<file path="src/rtl/sgd_x_updated_gen.sv">
// sgd_x_updated_gen: applies one SGD step per model chunk.
// Gradient chunks arrive in chunk-index order; the matching model chunk is
// read from BRAM, each 32-bit lane becomes sat32(x - (g >>> step)), and the
// result is emitted for write-back. Throughput is one chunk per cycle with
// no stall. A chunk tagged "last" marks the end of one full model update.
module sgd_x_updated_gen #(
  parameter int LANES       = 8,
  parameter int ADDR_W      = 8,
  parameter int CHUNK_SHIFT = 6,
  parameter int RD_LAT      = 1
) (
  input  logic                  clk,
  input  logic                  rst_n,
  input  logic                  started,
  input  logic [31:0]           dimension,
  input  logic [4:0]            step_shift,
  input  logic                  grad_valid,
  input  logic [ADDR_W-1:0]     grad_addr,
  input  logic [LANES*32-1:0]   grad_data,
  output logic                  x_rd_en,
  output logic [ADDR_W-1:0]     x_rd_addr,
  input  logic [LANES*32-1:0]   x_rd_data,
  output logic                  x_updated_wr_en,
  output logic [ADDR_W-1:0]     x_updated_wr_addr,
  output logic [LANES*32-1:0]   x_updated_wr_data,
  output logic                  update_done,
  output logic [31:0]           update_count,
  output logic                  update_error,
  output logic [31:0]           state_counters
);

  localparam int DW = LANES * 32;
  // Stage 0 drives the BRAM address; stage NS-1 lines up with the read data.
  localparam int NS = RD_LAT + 1;

  typedef enum logic [2:0] {
    S_IDLE  = 3'd0,
    S_CHECK = 3'd1,
    S_RUN   = 3'd2,
    S_FLUSH = 3'd3,
    S_ERROR = 3'd4
  } state_t;

  state_t              state_reg;
  logic                started_reg;
  logic [31:0]         dimension_reg;
  logic [4:0]          step_shift_reg;
  logic [11:0]         chunk_index_reg;
  logic [31:0]         update_count_reg;
  logic                update_done_reg;
  logic                update_error_reg;

  logic [NS-1:0]       p_valid_reg;
  logic [NS-1:0]       p_last_reg;
  logic [ADDR_W-1:0]   p_addr_reg [NS];
  logic [DW-1:0]       p_grad_reg [NS];

  logic                wr_en_reg;
  logic [ADDR_W-1:0]   wr_addr_reg;
  logic [DW-1:0]       wr_data_reg;
  logic [DW-1:0]       x_new;

  logic [11:0]         num_chunks;
  logic                accept;
  logic                addr_match;
  logic                is_last;
  logic                acc_last;
  logic                drain;
  logic                more_last;

  // Ceiling of dimension / chunk size, truncated to the 12-bit index space.
  assign num_chunks = 12'(dimension_reg >> CHUNK_SHIFT)
                    + {11'd0, |dimension_reg[CHUNK_SHIFT-1:0]};

  assign accept     = grad_valid && started_reg &&
                      (state_reg == S_RUN || state_reg == S_FLUSH);
  assign addr_match = (32'(grad_addr) == 32'(chunk_index_reg));
  assign is_last    = (chunk_index_reg == num_chunks - 12'd1);
  // Only an in-order final chunk closes an update; a mismatched one does not.
  assign acc_last   = accept && addr_match && is_last;
  // The final chunk of an update is being written at this edge.
  assign drain      = p_valid_reg[NS-1] && p_last_reg[NS-1];
  // Another update's final chunk is still in flight (or entering now).
  assign more_last  = |(p_valid_reg[NS-2:0] & p_last_reg[NS-2:0]) || acc_last;

  // Capture run configuration so the datapath only sees stable copies.
  always_ff @(posedge clk) begin
    dimension_reg  <= dimension;
    step_shift_reg <= step_shift;
  end

  // Control FSM: chunk ordering, update completion and the sticky error.
  always_ff @(posedge clk or negedge rst_n) begin
    if (!rst_n) begin
      started_reg      <= 1'b0;
      state_reg        <= S_IDLE;
      chunk_index_reg  <= '0;
      update_count_reg <= '0;
      update_done_reg  <= 1'b0;
      update_error_reg <= 1'b0;
    end else begin
      started_reg     <= started;
      update_done_reg <= 1'b0;
      if (!started_reg) begin
        state_reg       <= S_IDLE;
        chunk_index_reg <= '0;
      end else begin
        case (state_reg)
          S_IDLE: begin
            state_reg        <= S_CHECK;
            update_error_reg <= 1'b0;
          end
          S_CHECK: begin
            chunk_index_reg <= '0;
            if (num_chunks == 12'd0) begin
              state_reg        <= S_ERROR;
              update_error_reg <= 1'b1;
            end else begin
              state_reg <= S_RUN;
            end
          end
          S_RUN, S_FLUSH: begin
            if (accept) begin
              if (!addr_match)
                update_error_reg <= 1'b1;
              else if (is_last)
                chunk_index_reg <= '0;
              else
                chunk_index_reg <= chunk_index_reg + 12'd1;
            end
            if (state_reg == S_FLUSH && drain) begin
              update_done_reg  <= 1'b1;
              update_count_reg <= update_count_reg + 32'd1;
            end
            if (accept && !addr_match)
              state_reg <= S_ERROR;
            else if (state_reg == S_RUN) begin
              if (acc_last)
                state_reg <= S_FLUSH;
            end else if (drain && !more_last)
              state_reg <= S_RUN;
          end
          default: state_reg <= S_ERROR;
        endcase
      end
    end
  end

  // Pipeline valids and last tags; flushed by reset so nothing writes after it.
  always_ff @(posedge clk or negedge rst_n) begin
    if (!rst_n) begin
      p_valid_reg <= '0;
      p_last_reg  <= '0;
      wr_en_reg   <= 1'b0;
    end else begin
      p_valid_reg <= {p_valid_reg[NS-2:0], accept};
      p_last_reg  <= {p_last_reg[NS-2:0], acc_last};
      wr_en_reg   <= p_valid_reg[NS-1];
    end
  end

  // Address/gradient travel alongside the BRAM read; result is registered.
  always_ff @(posedge clk) begin
    p_addr_reg[0] <= grad_addr;
    p_grad_reg[0] <= grad_data;
    for (int i = 1; i < NS; i++) begin
      p_addr_reg[i] <= p_addr_reg[i-1];
      p_grad_reg[i] <= p_grad_reg[i-1];
    end
    wr_addr_reg <= p_addr_reg[NS-1];
    wr_data_reg <= x_new;
  end

  // Per-lane saturating update: 33-bit difference clamped to int32 range.
  generate
    for (genvar gi = 0; gi < LANES; gi++) begin : g_lane
      logic signed [31:0] x_old;
      logic signed [31:0] g;
      logic signed [31:0] g_sh;
      logic        [32:0] diff;
      assign x_old = x_rd_data[32*gi +: 32];
      assign g     = p_grad_reg[NS-1][32*gi +: 32];
      assign g_sh  = g >>> step_shift_reg;
      assign diff  = {x_old[31], x_old} - {g_sh[31], g_sh};
      assign x_new[32*gi +: 32] = (diff[32] == diff[31]) ? diff[31:0]
                                : (diff[32] ? 32'h8000_0000 : 32'h7FFF_FFFF);
    end
  endgenerate

  assign x_rd_en           = p_valid_reg[0];
  assign x_rd_addr         = p_addr_reg[0];
  assign x_updated_wr_en   = wr_en_reg;
  assign x_updated_wr_addr = wr_addr_reg;
  assign x_updated_wr_data = wr_data_reg;
  assign update_done       = update_done_reg;
  assign update_count      = update_count_reg;
  assign update_error      = update_error_reg;
  assign state_counters    = {state_reg, chunk_index_reg, update_count_reg[16:0]};

endmodule

</file>
<file path="config.mk">
export PLATFORM = ihp-sg13g2
export DESIGN_NAME = sgd_x_updated_gen
export DESIGN_NICKNAME = d
export VERILOG_FILES = /design/src/rtl/sgd_x_updated_gen.sv
export SDC_FILE = /design/constraint.sdc
export NUM_CORES = 2
export LEC_CHECK = 0
export BUFFER_PORTS_ARGS = -buffer_cell sg13g2_buf_2
export CORE_MARGIN = 25
export CORE_UTILIZATION = 55
export DETAILED_ROUTE_END_ITERATION = 12
export PLACE_DENSITY = 0.84
export SETUP_SLACK_MARGIN = 0.05
export SLEW_MARGIN = 10
export SYNTH_ARGS = -nofsm -noshare
export SYNTH_HDL_FRONTEND = slang
export SYNTH_SLANG_ARGS = --single-unit
export TNS_END_PERCENT = 30
</file>
<file path="constraint.sdc">
create_clock -name clk -period 10.5 [get_ports clk]
set_input_delay 0 -clock clk [delete_from_list [all_inputs] [get_ports clk]]
set_output_delay 0 -clock clk [all_outputs]
set_load 0.01 [all_outputs]
</file>
==> summary.txt <==
Finish
  • Number of flip-flops in the largest register: 512
  • Final Cell Area: 0.1302 mm2
  • Antenna diodes: 0
  • Area growth syn-to-layout: 22.70%
  • Fillers: ~8000
  • Multi-input gate area: 0.05270 mm2
  • Share of cells above drive strength 1: 0.1302
  • Post-Layout Cell Count: 8120
  • Flip-flop and latch area: roughly 0.043 mm2
  • Final nets: 8679

Clocking
  • Root Buffer: buf_16
  • CTS tree: done
  • Clk sinks: 870
  • H-tree levels: 4
  • Clock buffer depth: 3
  • Clock Latency Late Sink: 380 ps
  • Post-CTS setup buffer count: 0
  • PostCTS Resize Cnt: 0
  • TritonCTS buffer count: 126
  • Clk slew on worst S/H paths: 30 ps

Status
  • Status: finished with violations
  • Failing checks: max-fanout violations

STA
  • Max-fanout violation count: 1
  • RSZ-0062 raised after global routing: no
  • Count of pins over their slew limit: 0
  • Fin crit share: 0.6362
  • Worst slew pin tran: 1533 ps
  • Final setup violation count: 0
  • Min Clock Period, post-route: 6681 ps
  • Skew final: 17.97 ps
  • Fin. Hold Viols: 0
  • Fmax: 149.7 MHz
  • Relative slew margins: 0.3886
  • Setup_tns: 0 ps
  • Hold slack: 94.93 ps

Route
  • Routed wire length: approximately 320000 um
  • Via count: 55652
  • Post-route ant nets: 0
  • Drt pass-1 iters: 5
  • Initial DRC Count: 5834
  • DR WL/cell: 38.82 um
  • DRC violation count after routing: 0
  • Vias per inst: a little under 7

Placement
  • GP Congestion: 0.6012
  • Dpl cells: 7318
  • DP Area: 0.1134 mm2
  • Port buffer count: 886
  • Dpl hpwl: approximately 230000 um

GRT
  • Initial antenna violation count: 5
  • Metal4 Usage GRT: 0.03298
  • GRT Overall Usage: 0.1639
  • Metal2 usage: 0.3794
  • Global-route wire length before repair: 443000 um
  • Grt peak-use layer: Metal2
  • Metal3 Track Usage GR: 0.2563
  • Total grt overflow: 0
  • Largest net degree at the start of global routing: 17
  • Vias in the first global route: approximately 53000

Die
  • Tap Cells: 0
  • Io pins: between 900 and 1000
  • Die Wd: about 490 um
  • Initial Util: 0.5564
  • Die Ht: 489.3 um
  • Site Rows: 115
  • Core Region: ~0.19 mm2
  • DIE AREA: 0.2394 mm2

Synthesis
  • Yosys top cell by area: dfrbpq_1
  • Mapped Cells: 6098
  • Post-synth top flop: dfrbpq_1
  • Synth Register Bits: 870
  • Syn avg cell area: 17.40 um2
  • Seq/Total Area, Yosys: 0.4016
  • Top-count cell post-synth: dfrbpq_1
  • Share of the synthesized area in the top cell type: 0.4016
  • Mapped Area: 0.1061 mm2
  • Post-synth top cells: dfrbpq_1 (870), buf_1 (537), o21ai_1 (528)
  • Yosys warnings: 1
  • Count of cell types in the netlist: 40
  • Top cells by area, synth: dfrbpq_1 (40%), mux4_1 (11%), mux2_1 (6.3%)

Power
  • Leak: 4910 nW
  • Pwr per Cell Area: around 79 mW/mm2
  • VDD IR max: between 0.002 and 0.003 V

Setup path
  • WS Path Type: reg2reg
  • Critical path startpoint category: flip-flop
  • Worst EP arrival: around 7000 ps
  • CP endpoint kind: flip-flop
  • Worst Path Required: 10760 ps
  • Critical-path maximum fanout: 8

Hold path
  • Worst min-delay path category: in2reg

Job
  • Max-cap violations: 0
## power breakdown
part | switching, mW | internal (mW) | total, mW
Sequential | 0.153 | 4.93 | 5.08
Combinational | 1.27 | 1.12 | 2.39
Clock | 1.03 | 1.78 | 2.82
Total | 2.45 | 7.84 | 10.3
## area by class of cell
class,instances,share of cell area
sequential,870,0.3273
inverter,199,0.008403
clock buffer,129,0.04494
clock inverter,1,0.00005574
tie,815,0.04543
timing repair buffer,1972,0.1691
multi-input combinational,4134,0.4047
## metrics by stage
step,util,worst slack (ps),power [mW]
floorplan,-,6894,6.449
global placement,0.5945,4620,6.996
detailed placement,0.5945,4348,7.063
CTS,0.6827,4197,10.09
global route,0.6827,3424,10.58
finish,0.6827,3819,10.29
## logic make-up (layout without fill, tap and decap cells)
| group | count (synthesis) | count (layout) | share of synthesized area |
|---|---|---|---|
| other | 1 | 815 | 0.00006839 |
| buffers and inverters | 1093 | 2301 | 0.1017 |
| muxes | 666 | 666 | 0.1694 |
| AOI/OAI and AO/OA | 1255 | 1255 | 0.1193 |
| and+or+nand+nor | 1735 | 1735 | 0.1425 |
| xor gates and xnor gates | 478 | 478 | 0.06539 |
| DFF | 870 | 870 | 0.4016 |
## cell usage in the layout, fill, tap and decap left out, types with 7 or more instances in the layout
cell           count
nor3_1           104
a21oi_2           15
a21oi_1          379
o21ai_1          528
nand2_1          399
nor3_2             7
nand3b_1          26
a22oi_1          103
or2_1             90
nor2b_1           72
nor4_2             9
nor2_1           400
buf_16           129
mux2_1           369
tiehi            815
dlygate4sd3_1    672
a221oi_1          98
buf_2            886
a21o_1           132
or3_1             17
xnor2_1          360
nor4_1            34
and3_1            32
and4_1            24
xor2_1           118
and2_1           138
nand3_1          185
nand4_1           65
mux4_1           295
inv_1            197
buf_1            414
nand2b_1         115
or4_1             12
dfrbpq_1         870
## worst max-delay path, stage by stage (launching register included)
cell and delay (ps):
dfrbpq_1 280, buf_1 200, buf_1 210, buf_1 320, buf_1 300, buf_1 360
buf_1 390, mux4_1 320, mux2_1 160, a221oi_1 230, a22oi_1 170, nand2b_1 130
nor4_1 240, nand3_1 150, or2_1 150, o21ai_1 260, a221oi_1 160, or3_1 260
and4_1 120, nor4_1 240, a221oi_1 110, nor3_1 450, a21oi_1 290, a21oi_1 120
nor2_1 50, dlygate4sd3_1 380, a221oi_1 110, dlygate4sd3_1 410
## final timing paths
kind | end | slack, ps | depth (start not counted) | start
setup / recovery | x_updated_wr_data[191]$_DFF_P_ | 3820 | 27 | step_shift_reg[0]$_DFF_P_
hold reg to reg | p_grad_reg[0][265]$_DFF_P_ | 180 | 0 | p_grad_reg[0][9]$_DFF_P_
max in group asynchronous | chunk_index_reg[6]$_DFFE_PN0P_ | 9450 | 5 | rst_n
setup reg to reg | x_updated_wr_data[191]$_DFF_P_ | 3820 | 27 | step_shift_reg[0]$_DFF_P_
hold / removal | p_grad_reg[0][147]$_DFF_P_ | 90 | 2 | grad_data[147]
min in group asynchronous | update_count[7]$_DFFE_PN0P_ | 240 | 2 | rst_n
## what timing repair did
| action | in CTS | in global routing |
|---|---|---|
| hold buffers | 672 | 0 |
| setup endpoints to repair | 0 | 0 |
| endpoints found under the hold margin | 548 | 0 |
## layer usage
layer / wire (um) / part of all wire / vias up
Metal5: 1986 / 0.0063 / -
Metal4: 35970 / 0.11 / 239
Metal1: - / - / 25214
Metal3: 136500 / 0.43 / 4076
Metal2: 140700 / 0.45 / 26123
No activity file was read; power rests on OpenSTA's default activity.
